<file path="src/rtl/lm07_pkg.sv">
// Shared LM07 definitions for the serial read master and the responder.
// Frame geometry, temperature clamp and the responder state encoding.
package lm07_pkg;

    localparam int         LM07_FRAME_BITS = 16;
    localparam int         LM07_WORD_BITS  = 16;
    localparam logic [6:0] LM07_TEMP_MAX   = 7'd99;

    typedef enum logic [1:0] {
        ST_IDLE,
        ST_DRIVE,
        ST_OVERRUN
    } lm07_state_e;

    typedef struct packed {
        logic       sign;
        logic [6:0] mag;
    } lm07_temp_t;

    function automatic lm07_temp_t lm07_clamp(
        input logic       sign,
        input logic [6:0] mag,
        input logic [6:0] max
    );
        lm07_temp_t t;
        t.sign = sign;
        t.mag  = (mag > max) ? max : mag;
        return t;
    endfunction

endpackage

</file>
<file path="src/rtl/lm07_responder_sync_edge.sv">
// Multi-stage synchronizer for an asynchronous pin with registered
// rise/fall pulses derived from the synchronized level and a history flop.
module sync_edge #(
    parameter int STAGES = 2
) (
    input  logic SYSCLK,
    input  logic RST,
    input  logic sig,
    output logic rise,
    output logic fall
);

    logic [STAGES-1:0] sync_q;
    logic              hist_q;

    // Clearing to 0 means a pin already low at reset release gives no fall.
    always_ff @(posedge SYSCLK) begin
        if (RST) begin
            sync_q <= '0;
            hist_q <= 1'b0;
            rise   <= 1'b0;
            fall   <= 1'b0;
        end else begin
            sync_q <= {sync_q[STAGES-2:0], sig};
            hist_q <= sync_q[STAGES-1];
            rise   <= sync_q[STAGES-1] & ~hist_q;
            fall   <= ~sync_q[STAGES-1] & hist_q;
        end
    end

endmodule

</file>
<file path="src/rtl/lm07_responder.sv">
// LM07 serial responder: oversamples CS/SCK on SYSCLK and shifts a
// {sign, magnitude, trail byte} frame out on SIO, MSB first.
module lm07_responder
    import lm07_pkg::*;
#(
    parameter int         SYNC_STAGES = 2,
    parameter int         FRAME_BITS  = LM07_FRAME_BITS,
    parameter logic [7:0] TRAIL_BYTE  = 8'h00,
    parameter logic [6:0] TEMP_MAX    = LM07_TEMP_MAX
) (
    input  logic       SYSCLK,
    input  logic       RST,
    input  logic       CS,
    input  logic       SCK,
    output logic       SIO,
    output logic       SIO_OE,
    input  logic       TEMP_SIGN,
    input  logic [6:0] TEMP_MAG,
    input  logic       TEMP_LOAD,
    output logic       FRAME_DONE,
    output logic [4:0] BIT_CNT
);

    localparam int         W        = LM07_WORD_BITS;
    localparam logic [4:0] LAST_BIT = 5'(FRAME_BITS);

    logic cs_rise;
    logic cs_fall;
    logic sck_rise;
    logic sck_fall;

    lm07_state_e state_q;
    lm07_state_e state_nxt;
    lm07_temp_t  pend_q;
    logic [W-1:0] shreg_q;
    logic [W-1:0] shreg_nxt;
    logic         sio_nxt;
    logic         oe_nxt;
    logic         done_nxt;
    logic [4:0]   cnt_nxt;

    sync_edge #(
        .STAGES(SYNC_STAGES)
    ) u_cs_sync (
        .SYSCLK(SYSCLK),
        .RST   (RST),
        .sig   (CS),
        .rise  (cs_rise),
        .fall  (cs_fall)
    );

    sync_edge #(
        .STAGES(SYNC_STAGES)
    ) u_sck_sync (
        .SYSCLK(SYSCLK),
        .RST   (RST),
        .sig   (SCK),
        .rise  (sck_rise),
        .fall  (sck_fall)
    );

    always_ff @(posedge SYSCLK) begin
        if (RST) begin
            pend_q <= '0;
        end else if (TEMP_LOAD) begin
            pend_q <= lm07_clamp(TEMP_SIGN, TEMP_MAG, TEMP_MAX);
        end
    end

    always_ff @(posedge SYSCLK) begin
        if (RST) begin
            state_q    <= ST_IDLE;
            shreg_q    <= '0;
            SIO        <= 1'b0;
            SIO_OE     <= 1'b0;
            FRAME_DONE <= 1'b0;
            BIT_CNT    <= '0;
        end else begin
            state_q    <= state_nxt;
            shreg_q    <= shreg_nxt;
            SIO        <= sio_nxt;
            SIO_OE     <= oe_nxt;
            FRAME_DONE <= done_nxt;
            BIT_CNT    <= cnt_nxt;
        end
    end

    // cs_rise wins over any SCK edge in the same cycle.
    always_comb begin
        state_nxt = state_q;
        shreg_nxt = shreg_q;
        sio_nxt   = SIO;
        oe_nxt    = SIO_OE;
        done_nxt  = 1'b0;
        cnt_nxt   = BIT_CNT;
        if (cs_rise) begin
            state_nxt = ST_IDLE;
            oe_nxt    = 1'b0;
            sio_nxt   = 1'b0;
        end else begin
            unique case (state_q)
                ST_IDLE: begin
                    oe_nxt  = 1'b0;
                    sio_nxt = 1'b0;
                    if (cs_fall) begin
                        shreg_nxt = {pend_q.sign, pend_q.mag, TRAIL_BYTE};
                        cnt_nxt   = '0;
                        state_nxt = ST_DRIVE;
                        oe_nxt    = 1'b1;
                        sio_nxt   = pend_q.sign;
                    end
                end
                ST_DRIVE: begin
                    oe_nxt = 1'b1;
                    if (sck_rise) begin
                        cnt_nxt = BIT_CNT + 5'd1;
                    end else if (sck_fall) begin
                        shreg_nxt = {shreg_q[W-2:0], 1'b0};
                    end
                    sio_nxt = shreg_nxt[W-1];
                    if (sck_rise && cnt_nxt == LAST_BIT) begin
                        done_nxt  = 1'b1;
                        state_nxt = ST_OVERRUN;
                        sio_nxt   = 1'b0;
                    end
                end
                ST_OVERRUN: begin
                    oe_nxt  = 1'b1;
                    sio_nxt = 1'b0;
                end
                default: begin
                    state_nxt = ST_IDLE;
                    oe_nxt    = 1'b0;
                    sio_nxt   = 1'b0;
                end
            endcase
        end
    end

endmodule

</file>
<file path="config.mk">
export PLATFORM = asap7
export DESIGN_NAME = lm07_responder
export DESIGN_NICKNAME = d
export VERILOG_FILES = /design/src/rtl/lm07_pkg.sv /design/src/rtl/lm07_responder_sync_edge.sv /design/src/rtl/lm07_responder.sv
export SDC_FILE = /design/constraint.sdc
export NUM_CORES = 1
export LEC_CHECK = 0
export CORE_ASPECT_RATIO = 1.2
export CORE_MARGIN = 1.2
export CORE_UTILIZATION = 45
export CORNER = TC
export CTS_CLUSTER_SIZE = 25
export DETAILED_ROUTE_END_ITERATION = 8
export DONT_BUFFER_PORTS = 1
export MAX_ROUTING_LAYER = M5
export PLACE_DENSITY = 0.71
export SLEW_MARGIN = 20
export SYNTH_ARGS = -nofsm -noshare
export SYNTH_HDL_FRONTEND = slang
export SYNTH_SLANG_ARGS = --single-unit
</file>
<file path="constraint.sdc">
# times in ps, capacitances in fF
create_clock -name SYSCLK -period 350 [get_ports SYSCLK]
set_input_delay 35 -clock SYSCLK [delete_from_list [all_inputs] [get_ports SYSCLK]]
set_output_delay 35 -clock SYSCLK [all_outputs]
set_load 1 [all_outputs]
</file>
# Word level (Yosys, flattened, before mapping)
# Cells that the tools add are included.
[op_classes] reduce_logical=9 magnitude_cmp=1 bitwise_logic=11 addsub=1 n_mux=19 n_eq_ne=7
[op_table] op="$mux W16" count=3
[op_table] op="$pmux W16 S2" count=1
[op_table] op="$mux W5" count=4
[op_table] op="$pmux W5 S2" count=1
[op_table] op="$gt A7 B7 Y1 const B" count=1
[op_table] op="$mux W7" count=1
[op_table] op="$not A1 Y1" count=7
[op_table] op="$pmux W2 S3" count=1
[op_table] op="$reduce_and A3 Y1" count=2
[op_table] op="$add A5 B1 Y5 const B" count=1
[op_table] op="$eq A5 B5 Y1 const B" count=1
[op_table] op="$reduce_and A5 Y1" count=1
[op_table] op="$and A1 B1 Y1" count=4
[op_table] op="$mux W1" count=4
[op_table] op="$mux W2" count=2
[op_table] op="$ne A2 B1 Y1 const B" count=2
[op_table] op="$ne A2 B2 Y1 const B" count=2
[op_table] op="$pmux W1 S2" count=2
[op_table] op="$reduce_or A2 Y1" count=2
[op_table] op="$reduce_or A3 Y1" count=1
[op_table] op="$eq A2 B1 Y1 const B" count=1
[op_table] op="$eq A2 B2 Y1 const B" count=1
[op_table] op="$logic_not A2 Y1" count=1
[op_table] op="$reduce_bool A2 Y1" count=1
[op_table] op="$logic_and A1 B1 Y1" count=1
[totals] wordCells=65 input_bits=13 regBits=44

# Longest topological paths before layout
# Gate-level depths: netlist of run 1.
[logic_depth] depth_word=8 mapped_depth=6 depth_no_buf=4

# Hierarchy
# From an unflattened synthesis of run 1, not the netlist that was laid out.
[unflattened] hier_cells=172 hier_area_um2=23.926
[modules_own_cells] mod="lm07_responder" cells_each=144 area_each_um2=19.493 instances=1
[modules_own_cells] mod="sync_edge" cells_each=14 area_each_um2=2.216 instances=2

# Worst setup path before layout of run 1
# Ideal clock, no wire load.
[synth_path] path_kind="register -> register" start="reg state_q[1]" end="reg shreg_q[10]" setup_time_ps=20.2 arrival_ps=186.7 required_time_ps=329.8 path_slack_ps=143.1 path_stages_with_launch=7 period_less_slack_ps=206.9 path_cell_list="DFFHQNx1 > BUFx6f > INVx2 > OR4x1 > BUFx3 > OAI22x1 > OA211x2"
[synth_via] elab_chain_cells=3
[synth_rtl] element="start, declared" line_no="lm07_responder.sv:32" source="lm07_state_e state_q;"
[synth_rtl] element="start signal, assigned" line_no="lm07_responder.sv:79" source="state_q <= state_nxt;"
[synth_rtl] element="$eq A2 B1 Y1 / $logic_not A2 Y1 (equally long branches)" line_no="lm07_responder.sv:101" source="unique case (state_q)"
[synth_rtl] element="$ne A2 B2 Y1 (no source line) (tied with other cells)"
[synth_rtl] element="$reduce_and A5 Y1 (no source line)"
[synth_rtl] element="end signal, assigned" line_no="lm07_responder.sv:80" source="shreg_q <= shreg_nxt;"
[synth_rtl] element="end, declared" line_no="lm07_responder.sv:35" source="logic [W-1:0] shreg_q;"
# Several ways; a longest one is shown, not always the timed one.
# A chain may end at the register's enable or synchronous reset.

# Worst setup path after layout of run 1
[layout_path] start="reg state_q[1]" end="reg shreg_q[11]"
# The elaborated chain is that of the path after synthesis.

==> run metrics, run 1 <==
Buf+Inv Stages, Crit Path 1; DRT M2 WL roughly 140 µm; first-pass GRT wire length approximately 620 µm; Slew HR a little over three fifths; Setup Crit Path Kind flip-flop to flip-flop; Worst R2R End shreg_q[11]$_SDFFE_PP0P_; post-synthesis cell count between 150 and 200; Slew @ Worst Pin about 120 ps; dpl hpwl roughly 270 µm; Yosys cell types 29; vias in the first global route between 1000 and 1500; max-slew violations 0; share of cells above drive strength 1 31.87%; final worst path period need roughly 240 ps; Max-cap violations 0; Hold Startpoint RST; M4 wire length between 30 and 40 µm; Worst-Skew Late Latency around 53 ps; worst ir drop on vdd ~1.4 mV; Worst Skew 4.349 ps; critical path capture point type flip-flop; largest net degree at the start of global routing 21; Ys Warns 1; WP data required 391 ps; period utilization 67.55%; # diodes 0; Die X roughly 8.9 µm; Setup Viol. Count Final 0; vias per inst 5.882; vias 1400; synthesis-to-finish area growth 12.55%; Post-Route Setup TNS 0 ps; CP top delay family flip-flops; clock sink count 36; reg-to-reg slack, setup around 110 ps; syn avg cell area ~0.14 µm²; Reg clk slew, reported paths ~33 ps; cell chain of the critical path INVx2, OR4x1, OAI22x1, OA211x2; Critical Path Source Type flip-flop; sequential area share after synthesis a little under half; critical path's slowest cell DFFHQNx1; endpoints failing hold 0; Longest Clk Path Bufs 2; Initial Utilization between 40 and 50%; Arr. time, crit path roughly 280 ps; outcome finished clean; hold slack approximately 6 ps; Final #Nets roughly 190; CTS tree built; WL/cell about 1.5 µm; CP Launch Point state_q[1]$_SDFFE_PP0P_; worst-path fanout max 7; fmax 4.230 GHz; pwr dens between 8000 and 9000 nW/µm²; drt initial violations 32; DRC 0; #FFs+latches synth 36; number of gates resized after CTS 0; IO Port Bufs 0; core area roughly 49 µm²; Hold Path End u_sck_sync.sync_q[1]$_SDFF_PP0_; Num CTS Buffers 5; HP Class input pin to flip-flop; Final GP Congestion ~0.53; CTS hold repair buffers 16; Die Y-Extent between 10 and 15 µm; R2R Path Start state_q[1]$_SDFFE_PP0P_; Critical Path Max Stage Delay 87 ps; total congestion overflow 0; total track usage about 7.1%; mapped cell area approximately 23 µm²; H-Tree Depth 2; WL final 367 µm; Clock Tree Root BUFx2; syn_nets roughly 180; Post-CTS Setup Inserts 0; RSZ-0062 raised after global routing false; Hold Crit Depth 2; # rows 28; Ports 21; DIE AREA around 90 µm²; Leakage approximately 22 nW; worst r2r path cells 4; TritonRoute pass-1 iters 4; antenna viol nets, final 0; WL M3 approximately 190 µm
==> logic make-up after synthesis <==
group,synth area share (%)
flip-flops,46.33
XOR/XNOR,0.7722
buffers and inverters,7.915
AND/OR/NAND/NOR,26.77
AO/OA/AOI/OAI,18.21
==> worst reg2reg max path: stages, from the launching register on <==
cell and delay [ps]:
DFFHQNx1 87, INVx2 21, OR4x1 65, OAI22x1 23
OA211x2 30
==> cell usage in the layout (no fill, tap or decap), drive strengths merged, types with 2 or more instances in the layout <==
| cell | Yosys | final |
|---|---|---|
| AND2 | 10 | 10 |
| AND3 | 11 | 11 |
| AO21 | 3 | 3 |
| BUF | 7 | 23 |
| DFFHQN | 36 | 36 |
| INV | 25 | 26 |
| NAND2 | 11 | 11 |
| NOR2 | 10 | 10 |
| OA21 | 6 | 6 |
| OA211 | 11 | 11 |
| OAI21 | 2 | 2 |
| OAI22 | 7 | 7 |
| OR2 | 2 | 2 |
| OR3 | 11 | 11 |
| OR4 | 4 | 4 |
==> sequential cells by signal (all words and copies together), names as in the netlist <==
signal             cells
SIO_OE                 1
shreg_q                8
u_sck_sync.rise        1
u_cs_sync.sync_q       2
state_q                2
FRAME_DONE             1
SIO                    1
BIT_CNT                5
u_cs_sync.rise         1
u_sck_sync.sync_q      2
u_sck_sync.hist_q      1
u_sck_sync.fall        1
pend_q                 8
u_cs_sync.hist_q       1
u_cs_sync.fall         1
==> cells in the mapped netlist <==
library cell	count	area (µm²)
OR2x2	2	0.1750
AND4x1	1	0.1021
NOR3x1	1	0.1604
AOI221x1	1	0.2041
OAI21x1	2	0.2333
AOI211x1	1	0.1750
OA31x2	1	0.2187
NAND2x1	10	0.8748
AND2x4	2	0.2916
BUFx3	1	0.08748
NAND2x2	1	0.1458
INVx2	2	0.1166
DFFHQNx1	36	10.50
OAI22x1	7	1.021
NOR2x1	10	0.8748
BUFx2	4	0.2916
INVx1	23	1.006
OA211x2	11	1.283
BUFx6f	2	0.2916
AND3x1	11	0.9623
XNOR2x1	1	0.1750
OR3x1	11	0.9623
OR5x1	1	0.1166
AO32x1	1	0.1166
AND2x2	8	0.6998
AND5x2	1	0.2916
AO21x1	3	0.2624
OA21x2	6	0.6124
OR4x1	4	0.4082
==> through the flow <==
stage | utilization [%] | instance area (µm²) | setup WS (ps) | total power, mW | cells
3_5_place_dp | 48.62 | 23.62 | 112.2 | 0.1462 | 214
2_1_floorplan | - | 22.66 | 143.1 | 0.1464 | 165
5_1_grt | 52.49 | 25.50 | 104.3 | 0.2216 | 238
3_3_place_gp | 48.62 | 23.62 | 118.5 | 0.1457 | 214
4_1_cts | 52.49 | 25.50 | 113.9 | 0.2166 | 238
6_report | 52.49 | 25.50 | 113.6 | 0.2159 | 238
==> worst max-delay path by stage <==
stage | endpoint | depth (start not counted)
6_report | shreg_q[11]$_SDFFE_PP0P_ | 4
5_1_grt | shreg_q[11]$_SDFFE_PP0P_ | 4
4_1_cts | shreg_q[11]$_SDFFE_PP0P_ | 4
3_5_place_dp | shreg_q[13]$_SDFFE_PP0P_ | 4
3_3_place_gp | shreg_q[12]$_SDFFE_PP0P_ | 4
2_1_floorplan | shreg_q[10]$_SDFFE_PP0P_ | 6
==> final cells by class <==
cell class                 count  area, µm²
sequential                    36      10.50
clock inverter                 1    0.07290
tap                           56      1.633
clock buffer                   7     0.6415
fill                         248      23.08
inverter                      25      1.123
multi-input combinational     97      10.37
timing repair buffer          16      1.166
==> layer usage <==
layer | up-vias | GRT usage (%) | part of all wire, %
M7 | - | - | 0
M4 | 14 | 2.890 | 8.7
M3 | 67 | 11.96 | 51
M6 | 0 | - | 0
M5 | 0 | 1.921 | 3.3
M2 | 731 | 9.791 | 37
M1 | 588 | - | -
==> power by group <==
group / switching (mW) / internal, mW / total [mW] / leakage (nW)
registers: 0.00321 / 0.125 / 0.128 / 7.98
clock network: 0.0405 / 0.0304 / 0.0709 / 0.793
logic: 0.00795 / 0.00911 / 0.0171 / 12.9
total: 0.0516 / 0.164 / 0.216 / 21.7
(Power assumes the default switching activity.)
==> run 2: changes to the inputs <==
==> constraint.sdc (replaced) <==
# times in ps, capacitances in fF
create_clock -name SYSCLK -period 220 [get_ports SYSCLK]
set_input_delay 22 -clock SYSCLK [delete_from_list [all_inputs] [get_ports SYSCLK]]
set_output_delay 22 -clock SYSCLK [all_outputs]
set_load 1 [all_outputs]
==> run metrics, run 2 (same netlist as run 1, synthesis figures left out) <==
drt initial violations 27 (was 32); vias 1502 (was 1400); pwr dens 14290 nW/µm² (was 8466 nW/µm²); vias per inst 5.822 (was 5.882); Die X 8.877 µm (unchanged); vias in the first global route 1491 (was 1476); Hold Crit Depth 3 (was 2); Worst Skew 4.554 ps (was 4.349 ps); dpl hpwl 273.3 µm (was 267.2 µm); reg-to-reg slack, setup 5 ps (was 114 ps); R2R Path Start state_q[0]$_SDFFE_PP0P_ (was state_q[1]$_SDFFE_PP0P_); Initial Utilization 46.64% (unchanged); Max-cap violations 0 (unchanged); Num CTS Buffers 5 (unchanged); Clock Tree Root BUFx2 (unchanged); worst r2r path cells 5 (was 4); Setup Viol. Count Final 0 (unchanged); # rows 28 (unchanged); final worst path period need 215.1 ps (was 236.4 ps); endpoints failing hold 0 (unchanged); share of cells above drive strength 1 40.10% (was 31.87%); Hold Path End pend_q[4]$_SDFFE_PP0P_ (was u_sck_sync.sync_q[1]$_SDFF_PP0_); worst ir drop on vdd 3.044 mV (was 1.359 mV); total track usage 7.200% (was 7.132%); Final #Nets 214 (was 194); H-Tree Depth 2 (unchanged); clock sink count 36 (unchanged); pre-CTS WS -4.200 ps (was 112.2 ps); final standard cell area without fillers 27.57 µm² (was 25.50 µm²); outcome finished clean (unchanged); Longest Clk Path Bufs 2 (unchanged); WL final 376 µm (was 367 µm); total congestion overflow 0 (unchanged); critical path capture point type flip-flop (unchanged); placed inst area 24.47 µm² (was 23.62 µm²); worst-path fanout max 8 (was 7); Slew @ Worst Pin 70.57 ps (was 118.2 ps); Worst-Skew Late Latency 53 ps (about the same); Die Y-Extent 10.17 µm (unchanged); max-slew violations 0 (unchanged); Post-Route Setup TNS 0 ps (unchanged); core area 48.58 µm² (unchanged); WL/cell 1.457 µm (was 1.542 µm); DRC 0 (unchanged); Critical Path Source Type flip-flop (unchanged); Reg clk slew, reported paths 37 ps (was 33 ps); CTS tree built (unchanged); TritonRoute pass-1 iters 2 (was 4); Setup Crit Path Kind flip-flop to flip-flop (unchanged); Ports 21 (unchanged); fmax 4.650 GHz (was 4.230 GHz); Leakage 25.36 nW (was 21.65 nW); Worst R2R End shreg_q[14]$_SDFFE_PP0P_ (was shreg_q[11]$_SDFFE_PP0P_); setup ws final 4.935 ps (was 113.6 ps); antenna viol nets, final 0 (unchanged); final core occ 56.75% (was 52.49%); Pwr Total 0.3941 mW (was 0.2159 mW); first-pass GRT wire length 633 µm (was 623 µm); Final GP Congestion 0.4875 (was 0.5330); Arr. time, crit path 257 ps (was 277 ps); synthesis-to-finish area growth 21.69% (was 12.55%); # diodes 0 (unchanged); WP data required 262 ps (was 391 ps); RSZ-0062 raised after global routing false (unchanged); Hold Startpoint TEMP_LOAD (was RST); largest net degree at the start of global routing 13 (was 21); IO Port Bufs 0 (unchanged); commonest non-fill, non-tap cell in the layout DFFHQNx1 (unchanged); Top Registers pend_q x8, shreg_q x8, BIT_CNT x5 (unchanged); Slew HR 77.95% (was 63.06%); most frequent cells in the layout 35 x DFFHQNx1, 31 x BUFx2, 23 x INVx1 (was 36 x DFFHQNx1, 23 x INVx1, 22 x BUFx2); period utilization 97.76% (was 67.55%); DIE AREA 90.30 µm² (unchanged); HP Class input pin to flip-flop (unchanged)
run 2: layout make-up:
| type | instances | area (µm²) |
|---|---|---|
| fillers | 236 | 21.01 |
| flip-flops and latches | 36 | 10.51 |
| multi-input cells | 97 | 10.40 |
| repair buffers | 36 | 2.829 |
| well taps | 56 | 1.633 |
| inverters | 25 | 1.123 |
| clock buffers | 7 | 1.006 |
| clock inverters | 1 | 0.07290 |
run 2: routing by layer:
metal	up-vias	track usage (%)	routed length, µm
M7	-	-	0
M3	57	11.89	195
M6	0	-	0
M4	11	2.661	26
M2	805	10.68	143
M1	629	-	-
M5	0	1.537	11
run 2: critical path: stages (launching register included):
cell      delay [ps]
DFFHQNx1          63
BUFx6f            27
INVx2             12
AND5x2            49
OA31x2            31
OA21x2            21
run 2: what timing repair did:
action	CTS	global route
setup buffers	0	1
gates resized for setup	1	2
hold endpoints to repair	27	0
hold buffers	26	0
setup endpoints to repair	5	7
gates cloned	0	0
run 2: how the worst max path moves through the flow:
stage / from / slack [ps] / to
finish: state_q[0]$_SDFFE_PP0P_ / 5 / shreg_q[14]$_SDFFE_PP0P_
global route: state_q[0]$_SDFFE_PP0P_ / 0.5 / shreg_q[14]$_SDFFE_PP0P_
CTS: state_q[0]$_SDFFE_PP0P_ / 1 / shreg_q[11]$_SDFFE_PP0P_
detailed placement: state_q[1]$_SDFFE_PP0P_ / -4 / shreg_q[9]$_SDFFE_PP0P_
global placement: state_q[1]$_SDFFE_PP0P_ / -0.3 / shreg_q[11]$_SDFFE_PP0P_
floorplan: state_q[1]$_SDFFE_PP0P_ / 13 / shreg_q[10]$_SDFFE_PP0P_
run 2: through the flow:
stage	instances	hold WS, ps
after CTS	257	8.118
after global placement	223	19.02
after detailed placement	223	19.27
after global routing	258	7.857
final	258	8.480
after floorplan	165	28.05
run 2: report_power, final:
group	switching, mW	internal, mW	leakage (nW)
registers	0.00478	0.198	8.04
logic	0.0143	0.0181	15.9
clock network	0.0696	0.0890	1.44
total	0.0887	0.305	25.4
==> run 3: changes to the inputs <==
==> constraint.sdc (replaced) <==
# times in ps, capacitances in fF
create_clock -name SYSCLK -period 220 [get_ports SYSCLK]
set_input_delay 33 -clock SYSCLK [delete_from_list [all_inputs] [get_ports SYSCLK]]
set_output_delay 33 -clock SYSCLK [all_outputs]
set_load 1 [all_outputs]
==> run metrics, run 3 (same netlist as run 1, synthesis figures left out) <==
worst-path fanout max 8 (unchanged); max-slew violations 0 (unchanged); Clock Tree Root BUFx2 (unchanged); Max-cap violations 0 (unchanged); dpl hpwl 273.3 µm (unchanged); Ports 21 (unchanged); total track usage 7.032% (was 7.200%); R2R Path Start state_q[0]$_SDFFE_PP0P_ (unchanged); Hold Crit Depth 2 (was 3); WP data required 262 ps (about the same); Hold Startpoint TEMP_SIGN (was TEMP_LOAD); # diodes 0 (unchanged); core area 48.58 µm² (unchanged); Setup Crit Path Kind flip-flop to flip-flop (unchanged); antenna viol nets, final 0 (unchanged); FILL cells 236 (unchanged); vias 1474 (was 1502); Worst R2R End shreg_q[14]$_SDFFE_PP0P_ (unchanged); Die Y-Extent 10.17 µm (unchanged); DIE AREA 90.30 µm² (unchanged); WL/cell 1.476 µm (was 1.457 µm); vias per inst 5.944 (was 5.822); Worst-Skew Late Latency 53 ps (about the same); HP Class input pin to flip-flop (unchanged); synthesis-to-finish area growth 18.47% (was 21.69%); worst ir drop on vdd 3.028 mV (was 3.044 mV); Die X 8.877 µm (unchanged); final standard cell area without fillers 26.84 µm² (was 27.57 µm²); # rows 28 (unchanged); first-pass GRT wire length 619 µm (was 633 µm); largest net degree at the start of global routing 13 (unchanged); Reg clk slew, reported paths 36 ps (was 37 ps); fmax 4.660 GHz (was 4.650 GHz); reg-to-reg slack, setup 5 ps (about the same); fin cells 248 (was 258); commonest non-fill, non-tap cell in the layout DFFHQNx1 (unchanged); CTS tree built (unchanged); Longest Clk Path Bufs 2 (unchanged); RSZ-0062 raised after global routing false (unchanged); period utilization 97.54% (was 97.76%); IO Port Bufs 0 (unchanged); Leakage 24.52 nW (was 25.36 nW); Critical Path Source Type flip-flop (unchanged); share of cells above drive strength 1 36.98% (was 40.10%); clock sink count 36 (unchanged); hold slack 5.390 ps (was 8.480 ps); Top Registers pend_q x8, shreg_q x8, BIT_CNT x5 (unchanged); Arr. time, crit path 257 ps (about the same); critical path capture point type flip-flop (unchanged); outcome finished clean (unchanged); Slew @ Worst Pin 70.07 ps (was 70.57 ps); drt initial violations 42 (was 27); TritonRoute pass-1 iters 2 (unchanged); placed inst area 24.47 µm² (unchanged); Initial Utilization 46.64% (unchanged); pwr dens 14540 nW/µm² (was 14290 nW/µm²); Final GP Congestion 0.4875 (unchanged); Hold Path End pend_q[7]$_SDFFE_PP0P_ (was pend_q[4]$_SDFFE_PP0P_); dpl cells 223 (unchanged); H-Tree Depth 2 (unchanged); final worst path period need 214.6 ps (was 215.1 ps); Num CTS Buffers 5 (unchanged); Slew HR 78.10% (was 77.95%); Setup Viol. Count Final 0 (unchanged); total congestion overflow 0 (unchanged); endpoints failing hold 0 (unchanged); most frequent cells in the layout 35 x DFFHQNx1, 23 x INVx1, 21 x BUFx2 (was 35 x DFFHQNx1, 31 x BUFx2, 23 x INVx1); DRC 0 (unchanged); Final #Nets 204 (was 214); Worst Skew 4.522 ps (was 4.554 ps); vias in the first global route 1431 (was 1491); worst r2r path cells 5 (unchanged); WL final 366 µm (was 376 µm)
==> run 3: changes by cell type in the layout (fill, tap and decap cells not counted) <==
| cell | change |
|---|---|
| BUFx2 | -10 |
==> run 3: power breakdown <==
group,total (mW),internal (mW),switching [mW]
sequential,0.203,0.198,0.00478
clock,0.158,0.0890,0.0691
combinational,0.0290,0.0156,0.0134
==> run 3: worst max path at each step <==
| stage | end | depth (start not counted) | startpoint | slack [ps] |
|---|---|---|---|---|
| 2_1_floorplan | shreg_q[10]$_SDFFE_PP0P_ | 6 | state_q[1]$_SDFFE_PP0P_ | 13 |
| 3_3_place_gp | shreg_q[11]$_SDFFE_PP0P_ | 4 | state_q[1]$_SDFFE_PP0P_ | -0.3 |
| 3_5_place_dp | shreg_q[9]$_SDFFE_PP0P_ | 4 | state_q[1]$_SDFFE_PP0P_ | -4 |
| 4_1_cts | shreg_q[11]$_SDFFE_PP0P_ | 4 | state_q[0]$_SDFFE_PP0P_ | 1 |
| 5_1_grt | shreg_q[14]$_SDFFE_PP0P_ | 5 | state_q[0]$_SDFFE_PP0P_ | 0.02 |
| 6_report | shreg_q[14]$_SDFFE_PP0P_ | 5 | state_q[0]$_SDFFE_PP0P_ | 5 |
==> run 3: layer usage <==
metal  GRT usage [%]  wire length [µm]
M7                 -                 0
M4             2.385                21
M5             1.537                11
M3             11.14               184
M2             11.13               149
M6                 -                 0
==> run 3: metrics by stage <==
step                utilization, %  setup WS, ps  power (mW)  TNS (ps)
detailed placement           50.36        -4.200      0.2339    -19.50
CTS                          54.86        0.9526      0.3907         0
floorplan                        -         13.11      0.2329         0
global placement             50.36       -0.3129      0.2333   -0.8460
global route                 55.25       0.02015      0.3987         0
finish                       55.25         5.420      0.3902         0
==> run 3: final cells by class <==
class,instances,area (µm²),area share (%)
sequential,36,10.51,39.16
multi-input combinational,97,10.40,38.73
clock inverter,1,0.07290,0.2716
tap,56,1.633,6.084
clock buffer,7,1.006,3.748
timing repair buffer,26,2.100,7.822
inverter,25,1.123,4.183
==> run 3: worst max-delay path, stage by stage (launching register included) <==
cell,delay (ps)
DFFHQNx1,64
BUFx6f,27
INVx2,12
AND5x2,49
OA31x2,30
OA21x2,21
==> run 3: what timing repair did <==
item / in CTS / in global routing
gates resized for setup: 1 / 2
endpoints found under the setup margin: 5 / 7
endpoints found under the hold margin: 24 / 1
setup buffers: 0 / 1
hold buffers: 15 / 1
